==> src/rtl/cpu_pkg.sv <==
// Shared encodings for the multi-cycle sequencer: opcodes, ALU codes, FSM states,
// trap causes and the instruction decoder used by the sequencer.
package cpu_pkg;

    localparam logic [5:0] OP_ALU = 6'd6;
    localparam logic [5:0] OP_LW  = 6'd7;
    localparam logic [5:0] OP_SW  = 6'd8;

    localparam logic [5:0] F_ADD  = 6'd32;
    localparam logic [5:0] F_SUB  = 6'd34;
    localparam logic [5:0] F_AND  = 6'd36;
    localparam logic [5:0] F_OR   = 6'd37;
    localparam logic [5:0] F_MULT = 6'd50;

    localparam logic [2:0] ALU_NOP  = 3'd0;
    localparam logic [2:0] ALU_ADD  = 3'd1;
    localparam logic [2:0] ALU_SUB  = 3'd2;
    localparam logic [2:0] ALU_MULT = 3'd3;
    localparam logic [2:0] ALU_AND  = 3'd4;
    localparam logic [2:0] ALU_OR   = 3'd5;

    localparam logic [1:0] TRAP_NONE    = 2'd0;
    localparam logic [1:0] TRAP_ILLEGAL = 2'd1;
    localparam logic [1:0] TRAP_IMEM    = 2'd2;
    localparam logic [1:0] TRAP_DMEM    = 2'd3;

    typedef enum logic [2:0] {
        S_IDLE   = 3'd0,
        S_FETCH  = 3'd1,
        S_DECODE = 3'd2,
        S_EXEC   = 3'd3,
        S_MEM    = 3'd4,
        S_WB     = 3'd5,
        S_HALT   = 3'd6
    } state_t;

    typedef struct packed {
        logic [4:0] rs;
        logic [4:0] rt;
        logic [4:0] rd;
        logic       sel_imm;
        logic       sel_mem;
        logic [2:0] alu_op;
        logic       nop;
        logic       legal;
        logic       mem;
        logic       sw;
        logic       mult;
    } ctrl_t;

    // legal=1 means the word may proceed past DECODE (NOP included).
    function automatic ctrl_t decode(input logic [31:0] w);
        ctrl_t c;
        c     = '0;
        c.rs  = w[25:21];
        c.rt  = w[20:16];
        c.rd  = w[15:11];
        c.nop = (w == 32'd0);
        case (w[31:26])
            OP_ALU: begin
                case (w[5:0])
                    F_ADD:   c.alu_op = ALU_ADD;
                    F_SUB:   c.alu_op = ALU_SUB;
                    F_MULT:  c.alu_op = ALU_MULT;
                    F_AND:   c.alu_op = ALU_AND;
                    F_OR:    c.alu_op = ALU_OR;
                    default: c.alu_op = ALU_NOP;
                endcase
                c.legal = (c.alu_op != ALU_NOP);
                c.mult  = (c.alu_op == ALU_MULT);
            end
            OP_LW: begin
                c.legal   = 1'b1;
                c.mem     = 1'b1;
                c.sel_imm = 1'b1;
                c.sel_mem = 1'b1;
                c.alu_op  = ALU_ADD;
                c.rd      = w[20:16];
            end
            OP_SW: begin
                c.legal   = 1'b1;
                c.mem     = 1'b1;
                c.sw      = 1'b1;
                c.sel_imm = 1'b1;
                c.alu_op  = ALU_ADD;
            end
            default: c.legal = c.nop;
        endcase
        return c;
    endfunction

endpackage

==> src/rtl/seq_timeout_ctr.sv <==
// Down-counter shared by the MULT stall and the memory-ack timeout.
// expire is high during the last cycle of a window that was loaded with load_val.
module seq_timeout_ctr #(
    parameter int W = 4
) (
    input  logic         clk,
    input  logic         rst_n,
    input  logic         load,
    input  logic [W-1:0] load_val,
    output logic         expire
);

    logic [W-1:0] cnt;

    always_ff @(posedge clk or negedge rst_n) begin
        if (!rst_n) begin
            cnt <= '0;
        end else if (load) begin
            cnt <= load_val;
        end else if (cnt != '0) begin
            cnt <= cnt - 1'b1;
        end
    end

    assign expire = (cnt == W'(1));

endmodule

==> src/rtl/multicycle_sequencer.sv <==
// Multi-cycle control FSM: fetch, decode, execute, memory, writeback, with traps.
// Handshake: imem_req/dmem_req rise on entry and stay high until the cycle an ack is sampled, or until timeout.
module multicycle_sequencer
    import cpu_pkg::*;
#(
    parameter int AW          = 8,
    parameter int MULT_LAT    = 4,
    parameter int MEM_TIMEOUT = 15
) (
    input  logic          clk,
    input  logic          rst_n,
    input  logic          run,
    output logic          imem_req,
    output logic [AW-1:0] imem_addr,
    input  logic          imem_ack,
    input  logic [31:0]   imem_rdata,
    output logic          dmem_req,
    output logic          dmem_we,
    input  logic          dmem_ack,
    output logic [4:0]    rf_rs,
    output logic [4:0]    rf_rt,
    output logic [4:0]    rf_rd,
    output logic          rf_we,
    output logic          sel_imm,
    output logic          sel_mem,
    output logic [2:0]    alu_op,
    output logic          halted,
    output logic [1:0]    trap_cause,
    output logic [15:0]   retired,
    output state_t        dbg_state
);

    localparam int CMAX = (MULT_LAT > MEM_TIMEOUT) ? MULT_LAT : MEM_TIMEOUT;
    localparam int CW   = $clog2(CMAX + 1);

    state_t        state;
    state_t        nxt;
    logic [AW-1:0] pc;
    logic [31:0]   ir;
    ctrl_t         dec;
    logic          expire;
    logic          retire;
    logic          load;
    logic          active;
    logic [CW-1:0] load_val;
    logic [1:0]    trap_next;

    // While fetching, decode the incoming word so control outputs are ready in DECODE.
    assign dec       = decode((state == S_FETCH) ? imem_rdata : ir);
    assign imem_addr = pc;
    assign dbg_state = state;

    always_comb begin
        nxt = state;
        case (state)
            S_IDLE:   if (run) nxt = S_FETCH;
            S_FETCH:  if (imem_ack) nxt = S_DECODE;
                      else if (expire) nxt = S_HALT;
            S_DECODE: if (dec.nop) nxt = S_FETCH;
                      else if (dec.legal) nxt = S_EXEC;
                      else nxt = S_HALT;
            S_EXEC:   if (expire) nxt = dec.mem ? S_MEM : S_WB;
            S_MEM:    if (dmem_ack) nxt = dec.sw ? S_FETCH : S_WB;
                      else if (expire) nxt = S_HALT;
            S_WB:     nxt = S_FETCH;
            S_HALT:   nxt = S_HALT;
            default:  nxt = S_IDLE;
        endcase
    end

    always_comb begin
        retire   = ((state == S_DECODE) && dec.nop) ||
                   ((state == S_MEM) && dmem_ack && dec.sw) ||
                   (state == S_WB);
        load     = (nxt != state);
        load_val = (nxt == S_EXEC) ? (dec.mult ? CW'(MULT_LAT) : CW'(1)) : CW'(MEM_TIMEOUT);
        active   = (nxt == S_DECODE) || (nxt == S_EXEC) || (nxt == S_MEM) || (nxt == S_WB);
        if (state == S_FETCH)    trap_next = TRAP_IMEM;
        else if (state == S_MEM) trap_next = TRAP_DMEM;
        else                     trap_next = TRAP_ILLEGAL;
    end

    seq_timeout_ctr #(.W(CW)) u_ctr (
        .clk      (clk),
        .rst_n    (rst_n),
        .load     (load),
        .load_val (load_val),
        .expire   (expire)
    );

    always_ff @(posedge clk or negedge rst_n) begin
        if (!rst_n) begin
            state      <= S_IDLE;
            pc         <= '0;
            ir         <= '0;
            retired    <= '0;
            imem_req   <= 1'b0;
            dmem_req   <= 1'b0;
            dmem_we    <= 1'b0;
            rf_we      <= 1'b0;
            rf_rs      <= '0;
            rf_rt      <= '0;
            rf_rd      <= '0;
            sel_imm    <= 1'b0;
            sel_mem    <= 1'b0;
            alu_op     <= ALU_NOP;
            halted     <= 1'b0;
            trap_cause <= TRAP_NONE;
        end else begin
            state <= nxt;
            if ((state == S_FETCH) && imem_ack) ir <= imem_rdata;
            if (retire) begin
                pc      <= pc + 1'b1;
                retired <= retired + 16'd1;
            end
            imem_req <= (nxt == S_FETCH);
            dmem_req <= (nxt == S_MEM);
            dmem_we  <= (nxt == S_MEM) && dec.sw;
            rf_we    <= (nxt == S_WB);
            halted   <= (nxt == S_HALT);
            if ((state != S_HALT) && (nxt == S_HALT)) trap_cause <= trap_next;
            // Datapath controls hold from DECODE through WB and clear elsewhere.
            rf_rs   <= active ? dec.rs : 5'd0;
            rf_rt   <= active ? dec.rt : 5'd0;
            rf_rd   <= active ? dec.rd : 5'd0;
            sel_imm <= active && dec.sel_imm;
            sel_mem <= active && dec.sel_mem;
            alu_op  <= active ? dec.alu_op : ALU_NOP;
        end
    end

endmodule

==> config.mk <==
export PLATFORM = ihp-sg13g2
export DESIGN_NAME = multicycle_sequencer
export DESIGN_NICKNAME = d
export VERILOG_FILES = /design/src/rtl/cpu_pkg.sv /design/src/rtl/seq_timeout_ctr.sv /design/src/rtl/multicycle_sequencer.sv
export SDC_FILE = /design/constraint.sdc
export NUM_CORES = 1
export LEC_CHECK = 0
export ABC_AREA = 1
export BUFFER_PORTS_ARGS = -buffer_cell sg13g2_buf_4
export CAP_MARGIN = 5
export CORE_AREA = 17 17 177 116
export DETAILED_ROUTE_END_ITERATION = 12
export DIE_AREA = 0 0 194 133
export GPL_ROUTABILITY_DRIVEN = 0
export HOLD_SLACK_MARGIN = 0.06
export PLACE_DENSITY = 0.8
export REMOVE_ABC_BUFFERS = 1
export SLEW_MARGIN = 20
export SYNTH_ARGS = -nofsm -noshare
export SYNTH_HDL_FRONTEND = slang
export SYNTH_SLANG_ARGS = --single-unit
==> constraint.sdc <==
create_clock -name clk -period 4.5 [get_ports clk]
set_clock_uncertainty 0.15 [all_clocks]
set_input_delay 0.225 -clock clk [delete_from_list [all_inputs] [get_ports clk]]
set_output_delay 0.225 -clock clk [all_outputs]
set_load 0.01 [all_outputs]
==> flow_summary.json, run 1 <==
{
  "outcome": "finished with violations",
  "violations": "fanout limit",
  "power.density_mw_per_mm2": 306.0,
  "worst_slack_ns": 1.652,
  "routed_wl_mm": 15.72,
  "setup_tns_ns": 0,
  "holdPathStages": 2,
  "core_mm2": 0.01506,
  "io_pins": 91,
  "hold_path_class": "flop to flop",
  "path_max_fanout": 8,
  "rows": 25,
  "drtIter0Drc": 199,
  "nNetsFinal": 718,
  "antenna_left": 0,
  "reg2reg_depth": 20,
  "power_leakage_nw": 361.4,
  "grt.overflow.total": 0,
  "clockBufferDepth": 2,
  "drcViolationCount": 0,
  "slew_headroom_pct": 83.62,
  "worstMarginPinSlew_ns": 0.4107,
  "wl_metal2_mm": 7.982,
  "port_buffers": 90,
  "maxCapViolCount": 0,
  "pre_cts_slack_ns": 1.735,
  "wire_per_inst_um": 22.95,
  "cts_root_buf": "buf_8",
  "cts_resized": 0,
  "antenna_found_initial": 0,
  "die-area_mm2": 0.02580,
  "syn_inst": 524,
  "synth.cell_area_mm2": 0.008239,
  "area_growth_syn_to_layout_pct": 31.51,
  "nWellTaps": 0,
  "worstPathArrival_ns": 2.86,
  "viasPerCell": 5.591,
  "ys_seq_area_share_pct": 53.51,
  "min_period_ns": 2.848,
  "dr.pass1.iters": 4,
  "die_h_um": 133,
  "cts_buffers": 17,
  "diodes": 0,
  "finalCritPeriodShare_pct": 63.28,
  "synthFlopType": "dfrbpq_1",
  "vias": 3830,
  "metal3_length_mm": 7.356,
  "fill_cells": 647,
  "critical_path_class": "flop to flop",
  "syn_avg_cell_area_um2": 15.72,
  "grt_max_degree": 17,
  "finalSetupViolCount": 0,
  "drv_slew": 0,
  "ff2ff_setup_slack_ns": 1.65,
  "hp-start": "ir[0]",
  "h-tree-depth": 4,
  "grt_use_total_pct": 8.484,
  "r2r_start": "dbg_state[0]",
  "ys_seq_elements": 90,
  "drive_gt1_share_pct": 19.27,
  "grt_pass1_wl_mm": 25.42,
  "cts_tree": "done",
  "r2r_end": "rf_rs[1]",
  "grt_pass1_vias": 4086,
  "cp-start-kind": "flop",
  "dp_hpwl_mm": 12.17,
  "rsz0062_at_grt": "no",
  "ys_warn_count": 1,
  "path_clk_slew_ns": 0.03,
  "drv_fanout": 1,
  "required_ns": 4.51,
  "clk_latency_ns": 0.30,
  "ir_worst_vdd_mv": 8.946,
  "cp-end-kind": "flop",
  "holdPathEnd": "ir[0]",
  "finalHoldViolations": 0,
  "clock-sinks": 90,
  "fp.dieW_um": 194,
  "fmax_ghz": 0.3512,
  "highest-signal-layer": "Metal4",
  "wl_metal4_um": 380,
  "ys_types": 31,
  "initial_core_util_pct": 54.71
}
==> kinds of logic (layout without fill, tap and decap cells) <==
| logic type | count (synthesis) | in the layout | synth area share, % |
|---|---|---|---|
| AO/OA/AOI/OAI | 58 | 58 | 6.452 |
| AND/OR/NAND/NOR | 279 | 279 | 28.23 |
| flip-flops | 90 | 90 | 53.51 |
| buffers and inverters | 72 | 233 | 7.091 |
| multiplexers | 7 | 7 | 1.542 |
| XOR/XNOR | 18 | 18 | 3.171 |
==> per-stage QoR <==
step	hold slack, ns	power (mW)	instances	instance area [um^2]	utilization (%)
final	0.1347	3.315	685	10840	71.95
after global routing	0.1499	3.492	685	10840	71.95
after CTS	0.1380	3.326	685	10840	71.95
after detailed placement	0.1303	2.521	629	9515	63.18
after global placement	0.1248	2.496	629	9515	63.18
after floorplan	0.1157	2.154	503	7947	-
==> repair_timing <==
item,CTS,global route
endpoints found under the hold margin,34,0
setup endpoints to repair,0,0
setup buffers,0,0
hold buffers,33,0
==> area by class of cell <==
type	count	area, um^2	area share, %
multi-input combinational	362	3246	29.96
inverter	51	292.1	2.696
clock inverter	6	32.66	0.3014
timing repair buffer	159	2107	19.44
sequential	90	4409	40.69
clock buffer	17	749.3	6.916
==> report_power, final <==
part | switching [mW] | internal, mW | total [mW]
Clock | 0.237 | 0.535 | 0.773
Combinational | 0.552 | 0.442 | 0.994
Sequential | 0.0991 | 1.45 | 1.55
Total | 0.888 | 2.43 | 3.32
==> worst max path at each step <==
| stage | startpoint | to |
|---|---|---|
| after floorplan | dbg_state[0] | u_ctr.cnt[1] |
| after global placement | dbg_state[0] | rf_rt[2] |
| after detailed placement | dbg_state[0] | rf_rs[1] |
| after CTS | dbg_state[0] | rf_rs[1] |
| after global routing | dbg_state[0] | rf_rs[4] |
| final | dbg_state[0] | rf_rs[1] |
==> worst max-delay path, stage by stage, from the launching register on <==
cell and delay, ns:
dfrbpq_1 0.29, inv_4 0.07, nor3_2 0.18, buf_1 0.19, buf_1 0.20, nand2_1 0.10, nand2_2 0.07, nand2_2 0.07
nor2b_1 0.06, nand2_1 0.14, nand2_1 0.11, a21oi_1 0.07, nand3_1 0.10, nand3_1 0.24, nand2_2 0.10, nor2_2 0.05
nor2_2 0.12, inv_4 0.05, buf_1 0.12, buf_1 0.15, nor2_1 0.10
==> synth_stat cells, types with 3 or more instances <==
cell type | n | area share (%)
a21oi_1 | 17 | 1.9
buf_1 | 9 | 0.79
buf_4 | 3 | 0.53
buf_8 | 7 | 2.0
dfrbpq_1 | 90 | 54
inv_1 | 47 | 3.1
mux2_1 | 7 | 1.5
nand2_1 | 118 | 10
nand2_2 | 9 | 1.2
nand2b_1 | 32 | 3.5
nand3_1 | 25 | 2.8
nand4_1 | 3 | 0.40
nor2_1 | 40 | 3.5
nor2_2 | 4 | 0.53
nor2b_1 | 20 | 2.2
nor2b_2 | 4 | 0.62
nor3_1 | 14 | 1.5
nor3_2 | 3 | 0.59
o21ai_1 | 39 | 4.3
xnor2_1 | 10 | 1.8
xor2_1 | 8 | 1.4
==> cells in the final DEF, fill, tap and decap left out, types with 7 or more instances in the layout <==
cell type / Yosys / final
nor3_1: 14 / 14
xnor2_1: 10 / 10
nand2_1: 118 / 118
o21ai_1: 39 / 39
nor2_1: 40 / 40
nand2_2: 9 / 9
dlygate4sd3_1: 0 / 33
nor2b_1: 20 / 20
buf_4: 3 / 90
buf_1: 9 / 36
nand3_1: 25 / 25
mux2_1: 7 / 7
nand2b_1: 32 / 32
buf_16: 0 / 16
dfrbpq_1: 90 / 90
inv_1: 47 / 53
a21oi_1: 17 / 17
xor2_1: 8 / 8
==> flip-flops by register name, summed over array words and instances, names as in the netlist <==
signal / cells
ir: 32
retired: 16
imem_addr: 8
rf_rd: 5
rf_rs: 5
rf_rt: 5
u_ctr.cnt: 4
alu_op: 3
dbg_state: 3
trap_cause: 2
dmem_req: 1
dmem_we: 1
halted: 1
imem_req: 1
rf_we: 1
sel_imm: 1
sel_mem: 1
==> layer usage <==
metal   vias to the layer above  track usage, %
Metal3                       60           14.45
Metal4                        0         0.06904
Metal2                     1731           19.97
Metal5                        -               0
Metal1                     2039               -
No activity file was read; power rests on OpenSTA's default activity.
==> run 2: changes to the inputs <==
--- a/config.mk
+++ b/config.mk
@@ -8,12 +8,12 @@
 export ABC_AREA = 1
 export BUFFER_PORTS_ARGS = -buffer_cell sg13g2_buf_4
 export CAP_MARGIN = 5
-export CORE_AREA = 17 17 177 116
+export CORE_AREA = 17 17 183 120
 export DETAILED_ROUTE_END_ITERATION = 12
-export DIE_AREA = 0 0 194 133
+export DIE_AREA = 0 0 200 137
 export GPL_ROUTABILITY_DRIVEN = 0
 export HOLD_SLACK_MARGIN = 0.06
-export PLACE_DENSITY = 0.8
+export PLACE_DENSITY = 0.77
 export REMOVE_ABC_BUFFERS = 1
 export SLEW_MARGIN = 20
 export SYNTH_ARGS = -nofsm -noshare
==> constraint.sdc (replaced) <==
create_clock -name clk -period 2.4 [get_ports clk]
set_clock_uncertainty 0.15 [all_clocks]
set_input_delay 0.12 -clock clk [delete_from_list [all_inputs] [get_ports clk]]
set_output_delay 0.12 -clock clk [all_outputs]
set_load 0.01 [all_outputs]
==> run 2 against run 1 <==
  * The run still ends with fanout limit unresolved
  * Routed wire length up 11%
  * Critical endpoint is now rf_rt[2]
  * Largest cell class unchanged
  * Maximum frequency up 24%
  * Hold slack got worse by 0.036 ns
  * Cell area rose by 4.2%
  * Worst setup slack worse by 1.6 ns
  * Power is 97% higher
  * First-iteration DRC count rose by 6.0%
  * Global-route usage grew 0.10 points
  * Largest power group unchanged
==> flow_summary.json, run 2 (synthesized netlist as in run 1, its figures left out) <==
{
  "outcome": "finished with violations",
  "violations": "fanout limit",
  "finish.utilization_pct": 69.35,
  "antenna_left": 0,
  "initial_core_util_pct": 50.62,
  "drtIter0Drc": 211,
  "grt_use_total_pct": 8.587,
  "power.density_mw_per_mm2": 578.0,
  "clock-sinks": 90,
  "drcViolationCount": 0,
  "cts_buffers": 17,
  "vias": 3999,
  "viasPerCell": 5.562,
  "io_pins": 91,
  "antenna_found_initial": 0,
  "die_h_um": 137,
  "grt.overflow.total": 0,
  "worstMarginPinSlew_ns": 0.4510,
  "cts_tree": "done",
  "worstPathArrival_ns": 2.33,
  "top_register": "ir",
  "routed_wl_mm": 17.49,
  "cts_root_buf": "buf_8",
  "pre_cts_slack_ns": -0.1632,
  "cp-end-kind": "flop",
  "port_buffers": 90,
  "path_max_fanout": 7,
  "nNetsFinal": 752,
  "drive_gt1_share_pct": 23.92,
  "core_mm2": 0.01628,
  "rows": 26,
  "mostFrequentLayoutCell": "nand2_1",
  "drv_fanout": 1,
  "finalCritPeriodShare_pct": 96.03,
  "clk_latency_ns": 0.30,
  "layout_common_cells": "106 x nand2_1, 92 x buf_4, 87 x dfrbpq_1",
  "dp_hpwl_mm": 12.78,
  "h-tree-depth": 4,
  "finalSetupViolCount": 0,
  "critical_path_class": "flop to flop",
  "finalHoldViolations": 0,
  "area_growth_syn_to_layout_pct": 37.00,
  "die-area_mm2": 0.02740,
  "grt_pass1_vias": 4144,
  "ir_worst_vdd_mv": 8.042,
  "required_ns": 2.42,
  "placed_cells": 635,
  "drv_slew": 0,
  "min_period_ns": 2.305,
  "stdcell_area_mm2": 0.01129,
  "wire_per_inst_um": 24.33,
  "place_area_mm2": 0.009562,
  "grt_pass1_wl_mm": 27.10,
  "cp-start-kind": "flop",
  "hold_path_class": "input pin to flop",
  "maxCapViolCount": 0,
  "largest_register_ff_count": 32,
  "clockBufferDepth": 2,
  "fmax_ghz": 0.4339,
  "nWellTaps": 0,
  "power_leakage_nw": 418.3,
  "dr.pass1.iters": 4,
  "fp.dieW_um": 200,
  "stdcell_count": 719,
  "slew_headroom_pct": 82.01,
  "diodes": 0,
  "whs_ns": 0.09884,
  "grt_max_degree": 17,
  "worst_slack_ns": 0.09529,
  "path_clk_slew_ns": 0.03
}
run 2: path summary, 6_finish.rpt:
| path | startpoint | end | slack [ns] | depth (start not counted) |
|---|---|---|---|---|
| max reg2reg | dbg_state[1] | rf_rt[2] | 0.1 | 19 |
| min reg2reg | ir[0] | ir[0] | 0.14 | 2 |
| min | imem_ack | ir[25] | 0.1 | 4 |
| min in group asynchronous | rst_n | dbg_state[2] | 0.26 | 2 |
| max in group asynchronous | rst_n | imem_addr[4] | 1.17 | 5 |
| max | dbg_state[1] | rf_rt[2] | 0.1 | 19 |
run 2: timing repair:
action                                 CTS  global route
hold buffers                            33             0
endpoints found under the hold margin   48             0
setup buffers                            7            22
pin swaps                                4            15
setup endpoints to repair               27            37
gates resized for setup                  2            47
run 2: per-stage QoR:
stage / power [mW] / setup TNS (ns)
floorplan: 4.039 / -14.12
global placement: 4.707 / -0.1176
detailed placement: 4.772 / -0.8957
CTS: 6.306 / 0
global route: 6.859 / -0.4070
finish: 6.525 / 0
run 2: worst max-delay path, stage by stage (launching register included):
cell and delay (ns):
dfrbpq_2 0.23, inv_2 0.08, nand3_1 0.21, buf_1 0.16, nand2b_1 0.07, nand2_1 0.08
nor2_1 0.09, nand3_1 0.16, inv_1 0.10, nand2_1 0.09, nand2_1 0.05, nand2_1 0.08
nand2_2 0.09, inv_1 0.07, nand2_2 0.07, nor2_2 0.06, nor2_2 0.14, inv_4 0.07
buf_2 0.11, nor2_1 0.06
run 2: routing by layer:
metal   GRT usage (%)  vias up  wire (um)
Metal1              -     2115          -
Metal2          20.77     1800       9306
Metal3          14.11       82       7842
Metal4        0.09519        2        332
Metal5              0        -         13
run 2: power breakdown:
| part | switching (mW) | total (mW) | internal (mW) |
|---|---|---|---|
| Clock | 0.462 | 1.47 | 1.00 |
| Combinational | 1.17 | 2.15 | 0.977 |
| Sequential | 0.184 | 2.91 | 2.72 |
| Total | 1.82 | 6.52 | 4.70 |
run 2: area by class of cell:
type / count / area (um^2)
timing repair buffer: 193 / 2462
clock buffer: 17 / 749.3
sequential: 90 / 4414
multi-input combinational: 362 / 3333
inverter: 51 / 295.7
fill: 719 / 4988
clock inverter: 6 / 32.66
==> run 3: changes to the inputs <==
==> constraint.sdc (replaced) <==
create_clock -name clk -period 2.4 [get_ports clk]
set_clock_uncertainty 0.15 [all_clocks]
set_input_delay 0.24 -clock clk [delete_from_list [all_inputs] [get_ports clk]]
set_output_delay 0.24 -clock clk [all_outputs]
set_load 0.01 [all_outputs]
==> run 3 against run 2 <==
  * The flow still finishes with violations (fanout limit)
  * Combinational power is 5% lower
  * Die area unchanged
  * Clock power hardly changed
  * Hold slack improved by 0.031 ns
  * Register-to-register slack improved by 0.04 ns
  * Worst setup slack better by 0.037 ns
  * Largest cell class unchanged
  * Largest power group unchanged
  * Highest routed layer unchanged
==> flow_summary.json, run 3 (synthesized netlist as in run 1, its figures left out) <==
{
  "setup_tns_ns": 0,
  "hold_path_class": "flop to flop",
  "critical_path_class": "flop to flop",
  "grt.overflow.total": 0,
  "initial_core_util_pct": 50.62,
  "reg2reg_depth": 19,
  "wl_metal4_um": 652,
  "viasPerCell": 5.500,
  "fp.dieW_um": 200,
  "path_max_fanout": 7,
  "area_growth_syn_to_layout_pct": 35.12,
  "drtIter0Drc": 241,
  "wl_metal2_mm": 8.200,
  "cp-end-kind": "flop",
  "port_buffers": 90,
  "drv_slew": 0,
  "finalCritPeriodShare_pct": 94.50,
  "clockBufferDepth": 2,
  "required_ns": 2.43,
  "grt_use_total_pct": 8.137,
  "maxCapViolCount": 0,
  "wire_per_inst_um": 23.08,
  "largest_register_ff_count": 32,
  "min_period_ns": 2.268,
  "holdPathStages": 1,
  "grt_pass1_vias": 4040,
  "clk_latency_ns": 0.30,
  "die_h_um": 137,
  "grt_max_degree": 17,
  "drv_fanout": 1,
  "path_clk_slew_ns": 0.03,
  "h-tree-depth": 4,
  "power.density_mw_per_mm2": 574.9,
  "cp-start-kind": "flop",
  "slew_headroom_pct": 84.59,
  "routed_wl_mm": 16.43,
  "cts_buffers": 17,
  "finalSetupViolCount": 0,
  "finalHoldViolations": 0,
  "violations": "fanout limit",
  "power_leakage_nw": 422.6,
  "vias": 3916,
  "die-area_mm2": 0.02740,
  "fmax_ghz": 0.4409,
  "cts_root_buf": "buf_8",
  "ir_worst_vdd_mv": 8.719,
  "antenna_found_initial": 0,
  "drive_gt1_share_pct": 22.05,
  "rows": 26,
  "grt_pass1_wl_mm": 25.74,
  "drcViolationCount": 0,
  "nNetsFinal": 745,
  "power_mw": 6.400,
  "outcome": "finished with violations",
  "nWellTaps": 0,
  "layout_common_cells": "116 x nand2_1, 95 x buf_4, 87 x dfrbpq_1",
  "top_register": "ir",
  "worstPathArrival_ns": 2.30,
  "cts_tree": "done",
  "diodes": 0,
  "dp_hpwl_mm": 12.65,
  "io_pins": 91,
  "core_mm2": 0.01628,
  "mostFrequentLayoutCell": "nand2_1",
  "dr.pass1.iters": 4,
  "metal3_length_mm": 7.540,
  "worstMarginPinSlew_ns": 0.3864,
  "antenna_left": 0,
  "clock-sinks": 90
}
run 3: changes by cell type in the layout (fill, tap and decap cells not counted), moves of 4 or more:
cell,previous run,this run
nor2_1,32,38
nand2_1,106,116
buf_8,6,2
nand2_2,21,11
nor2_2,12,6
buf_1,56,49
run 3: layer usage:
metal   up-vias  global-route usage, %  part of all wire [%]
Metal1     2094                      -                     -
Metal2     1721                  18.98                    50
Metal3       97                  13.78                    46
Metal4        4                 0.2856                   4.0
Metal5        -                      0                  0.24
run 3: cell type report:
type / count / area, um^2
Sequential cell: 90 / 4414
Fill cell: 732 / 5142
Clock inverter: 6 / 32.66
Clock buffer: 17 / 749.3
Inverter: 51 / 293.9
Multi-Input combinational cell: 362 / 3273
Timing Repair Buffer: 186 / 2370
run 3: timing repair:
item,in CTS,in global routing
setup buffers,7,14
setup endpoints to repair,19,35
pin swaps,3,11
hold buffers,33,0
hold endpoints to repair,35,0
resized for setup,2,21
run 3: path summary, 6_finish.rpt:
check                             start           end  slack (ns)
setup / recovery           dbg_state[0]   retired[12]        0.13
hold / removal             imem_addr[7]  imem_addr[7]        0.13
setup reg to reg           dbg_state[0]   retired[12]        0.13
hold reg to reg            imem_addr[7]  imem_addr[7]        0.13
max in group asynchronous         rst_n        ir[13]        1.03
min in group asynchronous         rst_n   retired[15]        0.38
run 3: worst max-delay path, cell delays in order, from the launching register on:
cell and delay [ns]:
dfrbpq_2 0.21, inv_4 0.05, nor3_2 0.11, buf_8 0.11, buf_1 0.08, buf_4 0.11
nand2_1 0.07, nand2_2 0.07, nand2_1 0.05, nor2_1 0.07, nand2_1 0.09, nor2_2 0.09
nand3_1 0.12, nand2_2 0.11, nand2b_2 0.09, nor3_2 0.14, nand3_1 0.17, buf_1 0.12
buf_1 0.08, xnor2_1 0.08
run 3: power by group:
| part | internal, mW | switching, mW |
|---|---|---|
| Combinational | 0.933 | 1.11 |
| Sequential | 2.72 | 0.180 |
| Clock | 1.00 | 0.454 |
| Total | 4.66 | 1.74 |
run 3: through the flow:
stage                     hold slack [ns]  util (%)  worst slack (ns)  std cells  cell area, um^2
after CTS                          0.1333     67.25           0.01567        698            10940
final                              0.1297     68.41            0.1320        712            11130
after global routing               0.1508     68.41          -0.04502        712            11130
after global placement             0.1219     58.77          -0.03085        635             9566
after detailed placement           0.1256     58.77          -0.07266        635             9566
after floorplan                    0.1157         -           -0.5645        503             7947
